<file path="src/rtl/serial_subtractor.sv">
// Bit-serial two's-complement subtractor: one full-adder cell computes a + ~b + 1
// LSB first, with a start/busy/done handshake and registered, held results.
module serial_subtractor #(
  parameter int WIDTH = 8
) (
  input  logic             clk,
  input  logic             rst_n,
  input  logic             start,
  input  logic [WIDTH-1:0] a,
  input  logic [WIDTH-1:0] b,
  output logic             busy,
  output logic             done,
  output logic [WIDTH-1:0] diff,
  output logic             borrow,
  output logic             overflow,
  output logic             zero
);

  localparam int CNT_W = (WIDTH > 1) ? $clog2(WIDTH) : 1;

  typedef enum logic {IDLE, SHIFT} state_t;

  state_t             state_q, state_d;
  logic [WIDTH-1:0]   a_sr_q, a_sr_d;
  logic [WIDTH-1:0]   b_sr_q, b_sr_d;
  logic [WIDTH-1:0]   res_q, res_d;
  logic [CNT_W-1:0]   cnt_q, cnt_d;
  logic               carry_q, carry_d;
  logic [WIDTH-1:0]   diff_q, diff_d;
  logic               borrow_q, borrow_d;
  logic               overflow_q, overflow_d;
  logic               zero_q, zero_d;
  logic               done_q, done_d;

  // Full-adder cell; the subtrahend bit is inverted to form a + ~b + 1.
  logic             nb_bit;
  logic             sum_bit;
  logic             carry_out;
  logic [WIDTH-1:0] res_next;

  always_comb begin
    nb_bit    = ~b_sr_q[0];
    sum_bit   = a_sr_q[0] ^ nb_bit ^ carry_q;
    carry_out = (a_sr_q[0] & nb_bit) | (carry_q & (a_sr_q[0] ^ nb_bit));
    res_next  = {sum_bit, res_q[WIDTH-1:1]};
  end

  always_comb begin
    state_d    = state_q;
    a_sr_d     = a_sr_q;
    b_sr_d     = b_sr_q;
    res_d      = res_q;
    cnt_d      = cnt_q;
    carry_d    = carry_q;
    diff_d     = diff_q;
    borrow_d   = borrow_q;
    overflow_d = overflow_q;
    zero_d     = zero_q;
    done_d     = 1'b0;

    case (state_q)
      IDLE: begin
        if (start) begin
          a_sr_d  = a;
          b_sr_d  = b;
          res_d   = '0;
          cnt_d   = '0;
          carry_d = 1'b1;
          state_d = SHIFT;
        end
      end
      SHIFT: begin
        a_sr_d  = a_sr_q >> 1;
        b_sr_d  = b_sr_q >> 1;
        res_d   = res_next;
        carry_d = carry_out;
        cnt_d   = cnt_q + CNT_W'(1);
        if (cnt_q == CNT_W'(WIDTH - 1)) begin
          // On the MSB cell carry_q is the carry into the MSB.
          diff_d     = res_next;
          borrow_d   = ~carry_out;
          overflow_d = carry_q ^ carry_out;
          zero_d     = (res_next == '0);
          done_d     = 1'b1;
          state_d    = IDLE;
        end
      end
      default: state_d = IDLE;
    endcase
  end

  always_ff @(posedge clk or negedge rst_n) begin
    if (!rst_n) begin
      state_q    <= IDLE;
      a_sr_q     <= '0;
      b_sr_q     <= '0;
      res_q      <= '0;
      cnt_q      <= '0;
      carry_q    <= 1'b0;
      diff_q     <= '0;
      borrow_q   <= 1'b0;
      overflow_q <= 1'b0;
      zero_q     <= 1'b0;
      done_q     <= 1'b0;
    end else begin
      state_q    <= state_d;
      a_sr_q     <= a_sr_d;
      b_sr_q     <= b_sr_d;
      res_q      <= res_d;
      cnt_q      <= cnt_d;
      carry_q    <= carry_d;
      diff_q     <= diff_d;
      borrow_q   <= borrow_d;
      overflow_q <= overflow_d;
      zero_q     <= zero_d;
      done_q     <= done_d;
    end
  end

  assign busy     = (state_q == SHIFT);
  assign done     = done_q;
  assign diff     = diff_q;
  assign borrow   = borrow_q;
  assign overflow = overflow_q;
  assign zero     = zero_q;

endmodule

</file>
<file path="config.mk">
export PLATFORM = ihp-sg13g2
export DESIGN_NAME = serial_subtractor
export DESIGN_NICKNAME = d
export VERILOG_FILES = /design/src/rtl/serial_subtractor.sv
export SDC_FILE = /design/constraint.sdc
export NUM_CORES = 1
export LEC_CHECK = 0
export BUFFER_PORTS_ARGS = -buffer_cell sg13g2_buf_1
export CORE_ASPECT_RATIO = 1.25
export CORE_MARGIN = 35
export CORE_UTILIZATION = 43
export DETAILED_ROUTE_END_ITERATION = 12
export PLACE_DENSITY = 0.69
export SYNTH_ARGS = -nofsm -noshare
export SYNTH_HDL_FRONTEND = slang
export SYNTH_SLANG_ARGS = --single-unit
</file>
<file path="constraint.sdc">
create_clock -name clk -period 1 [get_ports clk]
set_input_delay 0.1 -clock clk [delete_from_list [all_inputs] [get_ports clk]]
set_output_delay 0.1 -clock clk [all_outputs]
set_load 0.02 [all_outputs]
</file>
### Word-level counts from Yosys, hierarchy flattened

Cells that the tools add are included.

| operators by class | value |
|---|---|
| add/subtract/negate cells | 1 |
| eq/ne operators | 2 |
| mux-type cells | 15 |
| bitwise operators | 9 |
| reduce and logical (&&, ||, !) cells | 2 |

Operators with widths:

| kind | number |
|---|---|
| $pmux 8 s2 | 3 |
| $mux 8 | 3 |
| $logic_not 8->1 | 1 |
| $pmux 3 s2 | 1 |
| $mux 1 | 5 |
| $pmux 1 s2 | 2 |
| $add 3x1->3 const B | 1 |
| $eq 3x3->1 const B | 1 |
| $mux 3 | 1 |
| $not 1->1 | 3 |
| $xor 1x1->1 | 3 |
| $and 1x1->1 | 2 |
| $ne 2x2->1 const B | 1 |
| $reduce_and 2->1 | 1 |
| $or 1x1->1 | 1 |

| storage, ports and cells | value |
|---|---|
| register bits | 41 |
| input port bits | 19 |
| output and inout port bits | 13 |

### Logic depth before layout (Yosys ltp)

Gate-level depths: netlist (run 1).

| logic depth | value |
|---|---|
| depth in word-level cells | 5 |
| depth in mapped cells | 6 |
| gate-level depth less buffers | 4 |

### Worst setup path before layout (run 1)

OpenSTA, ideal clock, no wires.

| path | value |
|---|---|
| path kind | flip-flop to flip-flop |
| start | register state_q, in the netlist busy |
| end | register diff_q[0], in the netlist diff[0] |
| arrival time | 0.739 ns |
| setup slack | 0.142 ns |
| cell stages (with the launch flop) | 6 |
| cell sequence | dfrbpq_1 buf_8 nand4_1 buf_4 buf_8 mux2_1 |

| between the ends | value |
|---|---|
| word-level cells in the longest chain between the ends | 1 |

Ends and longest elaborated chain:

| element | RTL line | source |
|---|---|---|
| start: declaration | 23 | `state_t state_q, state_d;` |
| start signal: assignment | 106 | `state_q <= state_d;` |
| $reduce_and 2->1 (no source line) | - |  |
| end signal: assignment | 112 | `diff_q <= diff_d;` |
| end: declaration | 29 | `logic [WIDTH-1:0] diff_q, diff_d;` |

No other way between the ends.
A chain may end at the register's enable or synchronous reset.

### Final worst setup path (run 1)

| path | value |
|---|---|
| start | register cnt_q[0] |
| end | register zero_q, in the netlist zero |

| between the ends | value |
|---|---|
| word-level cells in the longest chain between the ends | 2 |

Ends and longest elaborated chain:

| element | RTL line | source |
|---|---|---|
| start: declaration | 27 | `logic [CNT_W-1:0] cnt_q, cnt_d;` |
| start signal: assignment | 110 | `cnt_q <= cnt_d;` |
| $eq 3x3->1 | 78 | `if (cnt_q == CNT_W'(WIDTH - 1)) begin` |
| $reduce_and 2->1 (no source line) | - |  |
| end signal: assignment | 115 | `zero_q <= zero_d;` |
| end: declaration | 32 | `logic zero_q, zero_d;` |

No other way between the ends.

==> impl_metrics.csv, run 1 <==
group,metric,value,unit
synth,syn_nets,194,
timing,layout_min_cycle_time,0.8731,ns
timing,tightest_slew,0.2213,ns
critical_path,crit_chain,"nand4_1 > buf_2 > buf_1 > nand2_1 > o21ai_1",
timing,tns,0,ns
routing,avgRoutedWirePerCell,24.00,µm
cts,hold_buffers,0,
pwr,pwr-share-clk,12.6,%
critical_path,critPathKind,"reg -> reg",
pwr,p_leak,225.6,nW
floorplan,ios,32,
global_routing,grt_overflow,0,
synth,ys_warn_count,1,
pwr,p_int,0.003922,W
cts,postCtsSetupRepairBufs,0,
floorplan,core,7011,µm²
cts,insertion_delay,0.22,ns
placed_design,gp_congestion,0.4939,
routing,vias,1283,
synth,yosysTopAreaCell,"dfrbpq_1",
timing,skew,0.002337,ns
floorplan,die-area,24620,µm²
floorplan,initial_core_util,46.07,%
synth,synth_top_area_share,60.68,%
critical_path,cpMaxStageDelayCell,"dfrbpq_1",
routing,finalWirelength,5.448,mm
pwr,power_density,1422,nW/µm²
cts,numCtsBuffers,9,
finish,area_growth_syn_to_layout,13.15,%
routing,wl_metal2,2.793,mm
cts,path_clk_slew,0.04,ns
cts,cts_resized,0,
finish,stdcell_count,227,
critical_path,critPathRequiredTime,1.10,ns
pwr,switchingPower,0.001275,W
timing,setup-violations-final,0,
cts,cts_root_buf,"buf_4",
synth,synthCells,175,
placed_design,port_buffers,31,
placed_design,dp_cells,218,
synth,synth.area.top_cells,"dfrbpq_1 (61%), o21ai_1 (7.0%), nand2_1 (5.6%), a21oi_1 (4.8%), and2_1 (3.9%)",
run,maxCapViolations,0,
timing,period_share,87.31,%
routing,firstDrtPassIters,4,
global_routing,grt_max_degree,9,
routing,drtIter0Drc,56,
critical_path,crit_fanout,8,
floorplan,dieWidth,147.5,µm
synth,syn_area,3230,µm²
routing,drc,0,
min_path,hp-class,"in -> reg",
routing,postRouteAntennaNets,0,
routing,routed.top_layer,"Metal4",
synth,ys_seq_elements,40,
floorplan,num_rows,24,
finish,fin_nets,248,
floorplan,die_y,166.9,µm
critical_path,crit_path_start_kind,"register",
routing,wl_metal3,2.501,mm
synth,syn_avg_cell_area,18.46,µm²
timing,fmax,1.145,GHz
pwr,comb_power_share,23.5,%
global_routing,grt_pass1_wl,8.409,mm
timing,rsz0062_at_grt,"false",
critical_path,endpoint_kind,"register",
finish,layout-drive-gt1-share,7.048,%
critical_path,crit_arrival,0.97,ns
synth,synth_seq_area_share,60.68,%
cts,cts_tree,"done",
timing,drv_slew,0,
timing,hold_violations,0,
timing,maxSlewHeadroom,91.18,%
pwr,seq_power_share,63.8,%
global_routing,track_usage,3.108,%
critical_path,cp_slowest_stage_delay,0.22,ns
cts,clock_tree.htree_level_count,3,
cts,clock_path_buffers,2,
floorplan,tapCellCount,0,
routing,viasPerCell,5.652,
pwr,swShare,24.53,%
routing,wl_metal4,154,µm
finish,n_antenna_cell,0,
timing,drv_fanout,0,
synth,synth.distinct_cells,23,
placed_design,dpl.hpwl,4.398,mm
global_routing,antenna_found_initial,0,
global_routing,grt_pass1_vias,1299,
critical_path,reg2reg_slack,0.13,ns
cts,clock_sinks,40,
status,outcome,"completed",
pwr,ir_worst_vdd,14.26,mV
[cell usage after synthesis]
library cell and instances:
nor2b_1 2, nand2_1 25, inv_4 1, nor3_1 4
buf_4 1, a22oi_1 3, xor2_1 2, dfrbpq_1 40
o21ai_1 25, nor4_1 1, xnor2_1 2, a21o_1 3
a21oi_1 17, buf_2 2, nor2_1 4, buf_8 2
mux2_1 6, nand3_1 6, nand4_1 1, inv_1 6
buf_1 7, and2_1 14, nand2b_1 1
[cell families after synthesis]
family                 after synthesis  share of synthesized area (%)
flip-flops                          40                          60.68
AO/OA/AOI/OAI                       48                          13.99
buffers and inverters               19                          5.393
multiplexers                         6                          3.371
AND/OR/NAND/NOR                     58                          14.78
XOR/XNOR                             4                          1.798
[power by group through the flow]
stage / clock, W / combinational [W] / sequential (W)
2_1_floorplan: 0 / 0.000808 / 0.00341
3_3_place_gp: 0 / 0.00123 / 0.00334
3_5_place_dp: 0 / 0.00125 / 0.00335
4_1_cts: 0.000677 / 0.00126 / 0.00332
5_1_grt: 0.000729 / 0.00139 / 0.00337
6_report: 0.000657 / 0.00122 / 0.00332
[final timing paths]
kind,end,cells past startpoint,from
setup reg to reg,zero$_DFFE_PN0P_,5,cnt_q[0]$_DFFE_PN0P_
hold / removal,a_sr_q[7]$_DFFE_PN0P_,3,a[7]
max in group asynchronous,a_sr_q[7]$_DFFE_PN0P_,3,rst_n
hold reg to reg,diff[4]$_DFFE_PN0P_,2,diff[4]$_DFFE_PN0P_
setup / recovery,zero$_DFFE_PN0P_,5,cnt_q[0]$_DFFE_PN0P_
min in group asynchronous,a_sr_q[3]$_DFFE_PN0P_,1,rst_n
[area by class of cell]
cell class,instances,area (µm²)
Multi-Input combinational cell,116,1096
Timing Repair Buffer,55,424.6
Clock buffer,9,130.6
Sequential cell,40,1960
Fill cell,413,3357
Inverter,7,43.55
[layer usage]
layer / GRT usage (%) / vias to the layer above
Metal5: 0 / -
Metal4: 0.1588 / 0
Metal3: 5.220 / 14
Metal2: 7.253 / 538
Metal1: - / 731
[sequential cells by signal, summed over array words and instances (netlist names)]
signal and cells:
borrow 1, done 1, a_sr_q 8, busy 1
res_q 7, carry_q 1, cnt_q 3, zero 1
overflow 1, b_sr_q 8, diff 8
[worst max-delay path: cells and delay by family (launching register included)]
kind / cells / cell delay (ns)
buffers and inverters: 2 / 0.30
AO/OA/AOI/OAI: 1 / 0.05
AND/OR/NAND/NOR: 2 / 0.18
flip-flops: 1 / 0.22
[through the flow]
step / instance area (µm²) / hold slack [ns] / util (%) / power, W / worst slack, ns
floorplan: 3230 / 0.1970 / - / 0.004217 / 0.1424
global placement: 3524 / 0.2705 / 50.26 / 0.004567 / 0.1569
detailed placement: 3524 / 0.2756 / 50.26 / 0.004604 / 0.1401
CTS: 3654 / 0.04646 / 52.12 / 0.005260 / 0.1268
global route: 3654 / 0.04615 / 52.12 / 0.005480 / 0.04307
finish: 3654 / 0.05284 / 52.12 / 0.005197 / 0.1269
[cells in the final DEF (no fill, tap or decap)]
cell type,instances
a22oi_1,3
buf_8,1
nand2_1,25
xnor2_1,2
mux2_1,6
nand2b_1,1
buf_2,5
nor2_1,4
buf_1,49
inv_4,1
o21ai_1,25
nand3_1,6
nand4_1,1
a21o_1,3
and2_1,14
nor3_1,4
a21oi_1,17
nor4_1,1
dfrbpq_1,40
nor2b_1,2
buf_4,9
inv_1,6
xor2_1,2
Note: power is estimated with default switching activity, not from simulation.
==> inputs of run 2 (changes only) <==
--- a/config.mk
+++ b/config.mk
@@ -10,7 +10,7 @@
 export CORE_MARGIN = 35
 export CORE_UTILIZATION = 43
 export DETAILED_ROUTE_END_ITERATION = 12
-export PLACE_DENSITY = 0.69
+export PLACE_DENSITY = 0.72
 export SYNTH_ARGS = -nofsm -noshare
 export SYNTH_HDL_FRONTEND = slang
 export SYNTH_SLANG_ARGS = --single-unit
==> constraint.sdc (replaced) <==
create_clock -name clk -period 0.8 [get_ports clk]
set_input_delay 0.08 -clock clk [delete_from_list [all_inputs] [get_ports clk]]
set_output_delay 0.08 -clock clk [all_outputs]
set_load 0.02 [all_outputs]
==> impl_metrics.csv, run 2 (synthesized netlist as in run 1, its figures left out) <==
group,metric,value,unit
critical_path,endpoint_kind,"register",
critical_path,worst-path-stages,4,
timing,maxSlewHeadroom,88.85,%
timing,drv_slew,0,
critical_path,crit_chain,"nand4_1 > buf_4 > buf_1 > mux2_1",
routing,wl_metal3,2.767,mm
min_path,hp-class,"in -> reg",
placed_design,dp_cells,229,
critical_path,crit_arrival,0.87,ns
floorplan,dieWidth,147.5,µm
global_routing,grt_max_degree,9,
cts,insertion_delay,0.22,ns
timing,drv_fanout,0,
finish,area_growth_syn_to_layout,22.42,%
floorplan,ios,32,
timing,tightest_slew,0.2795,ns
finish,stdcell_count,246,
routing,drtIter0Drc,56,
finish,fin_nets,260,
global_routing,grt_pass1_wl,8.748,mm
timing,skew,0.002423,ns
placed_design,gp_congestion,0.5080,
routing,wl_metal4,73,µm
floorplan,tapCellCount,0,
min_path,hold_depth,3,
routing,wl_metal2,2.986,mm
critical_path,crit_path_start_kind,"register",
pwr,finalPower,0.006949,W
routing,drc,0,
critical_path,cpMaxStageDelayCell,"dfrbpq_1",
critical_path,crit_fanout,5,
pwr,p_leak,213.2,nW
floorplan,initial_core_util,46.07,%
routing,viasPerCell,5.598,
cts,cts_root_buf,"buf_4",
finish,n_antenna_cell,0,
timing,layout_min_cycle_time,0.7643,ns
cts,clock_path_buffers,2,
routing,postRouteAntennaNets,0,
run,maxCapViolations,0,
routing,firstDrtPassIters,4,
critical_path,cp_slowest_stage_delay,0.19,ns
placed_design,port_buffers,31,
timing,hold_violations,0,
floorplan,num_rows,24,
floorplan,core,7011,µm²
pwr,power_density,1758,nW/µm²
critical_path,critPathRequiredTime,0.91,ns
placed_design,dpl.hpwl,4.693,mm
routing,finalWirelength,5.826,mm
critical_path,r2r_cells,4,
global_routing,grt_pass1_vias,1329,
cts,hold_buffers,0,
cts,path_clk_slew,0.04,ns
cts,numCtsBuffers,9,
timing,setup-violations-final,0,
critical_path,critPathKind,"reg -> reg",
routing,avgRoutedWirePerCell,23.68,µm
critical_path,crit_buf_inv,2,
critical_path,cp_top_family,"buffers and inverters",
finish,layout-drive-gt1-share,10.57,%
floorplan,die-area,24620,µm²
pwr,ir_worst_vdd,8.045,mV
timing,period_share,95.54,%
global_routing,track_usage,3.187,%
global_routing,antenna_found_initial,0,
finish,mostFrequentLayoutCells,"buf_1 (59), dfrbpq_1 (39), nand2_1 (25), o21ai_1 (25), a21oi_1 (17)",
critical_path,reg2reg_slack,0.04,ns
floorplan,die_y,166.9,µm
timing,hold_slack,0.03284,ns
global_routing,grt_overflow,0,
timing,fmax,1.308,GHz
status,outcome,"completed",
cts,clock_sinks,40,
cts,clock_tree.htree_level_count,3,
cts,cts_tree,"done",
routing,vias,1377,
finish,final_common_cell,"buf_1",
-- run 2: final timing paths --
check | start | endpoint
max in group asynchronous | rst_n | diff[0]$_DFFE_PN0P_
setup reg to reg | cnt_q[0]$_DFFE_PN0P_ | diff[0]$_DFFE_PN0P_
hold / removal | a[7] | a_sr_q[7]$_DFFE_PN0P_
hold reg to reg | diff[2]$_DFFE_PN0P_ | diff[2]$_DFFE_PN0P_
min in group asynchronous | rst_n | b_sr_q[1]$_DFFE_PN0P_
setup / recovery | cnt_q[0]$_DFFE_PN0P_ | diff[0]$_DFFE_PN0P_
-- run 2: power by group --
part / internal [W] / switching (W) / total (W)
combinational: 0.000919 / 0.000971 / 0.00189
sequential: 0.00383 / 0.000281 / 0.00411
clock: 0.000510 / 0.000436 / 0.000946
-- run 2: worst min-delay path: cells and delay by family --
family	cells	cell delay (ns)
buffers and inverters	1	0.05
AO/OA/AOI/OAI	1	0.05
AND/OR/NAND/NOR	1	0.04
-- run 2: final cells by class --
cell class	count	area [µm²]
clock buffer	16	181.4
fill	382	3057
inverter	7	43.55
multi-input combinational	116	1096
sequential	40	1961
timing repair buffer	67	671.3
-- run 2: timing repair --
item / 4_1_cts / 5_1_grt
pin swaps: 0 / 0
gates resized for setup: 6 / 0
setup buffers: 0 / 1
setup endpoints to repair: 1 / 2
endpoints found under the hold margin: 0 / 0
gates cloned: 0 / 0
-- run 2: through the flow --
stage / TNS [ns] / cell area, µm² / worst slack (ns) / util (%)
after CTS: 0 / 3946 / 0.03026 / 56.29
after global routing: -0.008719 / 3954 / -0.005869 / 56.39
final: 0 / 3954 / 0.03566 / 56.39
after detailed placement: 0 / 3727 / 0.01420 / 53.16
after global placement: 0 / 3727 / 0.05441 / 53.16
after floorplan: -0.009937 / 3231 / -0.009937 / -
-- run 2: metal layers --
metal	global-route usage, %	share of wire (%)	vias up
Metal3	5.632	47	23
Metal4	0	1.3	0
Metal1	-	-	761
Metal5	0	0	-
Metal2	7.253	51	593
==> inputs of run 3 (changes only) <==
--- a/config.mk
+++ b/config.mk
@@ -5,6 +5,7 @@
 export SDC_FILE = /design/constraint.sdc
 export NUM_CORES = 1
 export LEC_CHECK = 0
+export ABC_AREA = 1
 export BUFFER_PORTS_ARGS = -buffer_cell sg13g2_buf_1
 export CORE_ASPECT_RATIO = 1.25
 export CORE_MARGIN = 35
==> impl_metrics.csv, run 3 <==
group,metric,value,unit
status,outcome,"finished, violations left",
status,violations,"negative setup slack",
pwr,power_density,1761,nW/µm²
timing,drv_fanout,0,
routing,drc,0,
critical_path,crit_path_start_kind,"register",
critical_path,crit_path_start,"cnt_q[1]$_DFFE_PN0P_",
routing,viasPerCell,5.385,
finish,n_fill_cell,398,
global_routing,antenna_found_initial,0,
finish,final_area,3698,µm²
finish,postLayoutCoreUtil,53.74,%
cts,hold_buffers,0,
synth,syn_avg_cell_area,18.00,µm²
timing,tightest_slew,0.1811,ns
routing,firstDrtPassIters,4,
critical_path,endpoint_kind,"register",
synth,synth.distinct_cells,18,
pwr,ir_worst_vdd,10.08,mV
global_routing,grt_overflow,0,
routing,avgRoutedWirePerCell,23.00,µm
timing,maxSlewHeadroom,92.78,%
timing,finalWorstSetupSlack,-0.003202,ns
min_path,hp-class,"in -> reg",
placed_design,dpl.hpwl,4.285,mm
floorplan,initial_core_util,45.25,%
cts,insertion_delay,0.22,ns
routing,finalWirelength,5.383,mm
synth,synth.area.top_cells,"dfrbpq_1 (63%), o21ai_1 (9.3%), nand2_1 (6.5%), a22oi_1 (5.2%), inv_1 (4.7%)",
floorplan,num_rows,24,
cts,cts_root_buf,"buf_4",
timing,layout_min_cycle_time,0.8032,ns
cts,clock_sinks,40,
synth,synth_top_area_share,62.95,%
finish,final_common_cell,"buf_1",
floorplan,ios,32,
critical_path,reg2reg_slack,-0.003,ns
floorplan,die-area,24130,µm²
finish,n_antenna_cell,0,
synth,yosys-top-cells-count,"dfrbpq_1 (40), o21ai_1 (32), nand2_1 (28), inv_1 (27), a22oi_1 (15)",
timing,hold_violations,0,
synth,ys_seq_elements,40,
finish,fin_nets,255,
global_routing,use_metal4,0,%
pwr,p_leak,214.6,nW
synth,synth_ff_type,"dfrbpq_1",
cts,path_clk_slew,0.04,ns
routing,drtIter0Drc,44,
placed_design,port_buffers,31,
pwr,finalPower,0.006510,W
floorplan,core,6880,µm²
critical_path,r2r_cells,5,
synth,yosysTopAreaCell,"dfrbpq_1",
timing,hold_slack,0.01565,ns
global_routing,grt_use_metal3,4.888,%
timing,skew,0.004199,ns
critical_path,critPathRequiredTime,0.90,ns
floorplan,tapCellCount,0,
global_routing,gr-max-usage-layer,"Metal2",
placed_design,gp_congestion,0.4854,
critical_path,crit_fanout,4,
cts,clock_tree.htree_level_count,3,
critical_path,cp_slowest_stage_delay,0.19,ns
finish,layout-drive-gt1-share,17.52,%
finish,area_growth_syn_to_layout,18.76,%
timing,rsz0062_at_grt,"true",
finish,mostFrequentLayoutCells,"buf_1 (41), dfrbpq_1 (38), o21ai_1 (32), inv_1 (26), nand2_1 (24)",
global_routing,grt_pass1_wl,8.128,mm
global_routing,grtUsagemetal2,7.904,%
run,maxCapViolations,0,
critical_path,r2r_end,"overflow$_DFFE_PN0P_",
global_routing,grt_max_degree,9,
cts,clock_path_buffers,2,
critical_path,crit_path_end,"overflow$_DFFE_PN0P_",
critical_path,worstReg2RegStart,"cnt_q[1]$_DFFE_PN0P_",
global_routing,track_usage,3.110,%
critical_path,cpMaxStageDelayCell,"dfrbpq_1",
critical_path,cp_common_cell,"nand3_1",
timing,fmax,1.245,GHz
cts,cts_tree,"done",
critical_path,critPathKind,"reg -> reg",
cts,numCtsBuffers,9,
critical_path,crit_chain,"nand3_1 > nor2_2 > buf_2 > nand3_1 > o21ai_1",
placed_design,dpl-instance-area,3475,µm²
min_path,hold_start,"b[7]",
timing,drv_slew,0,
floorplan,dieWidth,146.1,µm
timing,setup-violations-final,1,
synth,synthMostInstantiatedCell,"dfrbpq_1",
timing,period_share,100.4,%
routing,vias,1260,
synth,synthCells,173,
routing,postRouteAntennaNets,0,
synth,syn_area,3114,µm²
critical_path,crit_arrival,0.90,ns
synth,syn_nets,192,
global_routing,grt_pass1_vias,1325,
synth,ys_warn_count,1,
synth,synth_seq_area_share,62.95,%
timing,tns,-0.003202,ns
floorplan,die_y,165.1,µm
## run 3: cell types whose count changed after synthesis, sizes merged, moves of 4 or more
cell,previous run,this run
a21oi,17,4
o21ai,25,32
nand3,6,2
inv,7,30
nor2,4,8
mux2,6,0
and2,14,0
a22oi,3,15
buf,12,7
## run 3: timing repair
action	4_1_cts	5_1_grt
gates resized for setup	5	13
pin swaps	2	4
setup buffers	0	4
endpoints found under the setup margin	2	15
## run 3: power by group
| group | internal, W | switching (W) |
|---|---|---|
| Combinational | 0.000696 | 0.000964 |
| Clock | 0.000412 | 0.000418 |
| Sequential | 0.00377 | 0.000254 |
| Total | 0.00487 | 0.00164 |
## run 3: worst min path at each step
stage                                        to  slack (ns)  cells past startpoint
final                     b_sr_q[7]$_DFFE_PN0P_        0.02                      3
after global routing      b_sr_q[7]$_DFFE_PN0P_       0.004                      3
after CTS                 a_sr_q[7]$_DFFE_PN0P_       0.005                      3
after detailed placement  a_sr_q[7]$_DFFE_PN0P_        0.24                      3
after global placement    b_sr_q[7]$_DFFE_PN0P_        0.24                      3
after floorplan           a_sr_q[0]$_DFFE_PN0P_        0.18                      0
## run 3: cell type report
type                    instances  area, µm²  area share, %
multi-input cells              96      881.8          23.85
inverters                      30      177.8          4.809
clock buffers                   9      130.6          3.533
flip-flops and latches         40       1963          53.09
repair buffers                 59      544.3          14.72
## run 3: layer usage
metal | up-vias | wire length, µm
Metal1 | 716 | -
Metal2 | 539 | 2957
Metal3 | 5 | 2385
Metal4 | 0 | 41
Metal5 | - | 0
## run 3: cells by family (layout without fill, tap and decap cells)
group,count (synthesis),after routing,share of synthesized area (%)
AOI/OAI and AO/OA,51,51,15.72
xor gates and xnor gates,3,3,1.399
buffers and inverters,37,98,9.442
DFF,40,40,62.95
and+or+nand+nor,42,42,10.49
## run 3: worst max-delay path, delay by kind of cell (launching register included)
family                 cells  cell delay (ns)
buffers and inverters      1             0.13
AO/OA/AOI/OAI              1             0.04
flip-flops                 1             0.19
AND/OR/NAND/NOR            3             0.32
## run 3: metrics by stage
stage / std cells / setup WS, ns
floorplan: 173 / 0.0004312
global placement: 221 / 0.04881
detailed placement: 221 / 0.001512
CTS: 230 / 0.002953
global route: 234 / -0.04745
finish: 234 / -0.003202
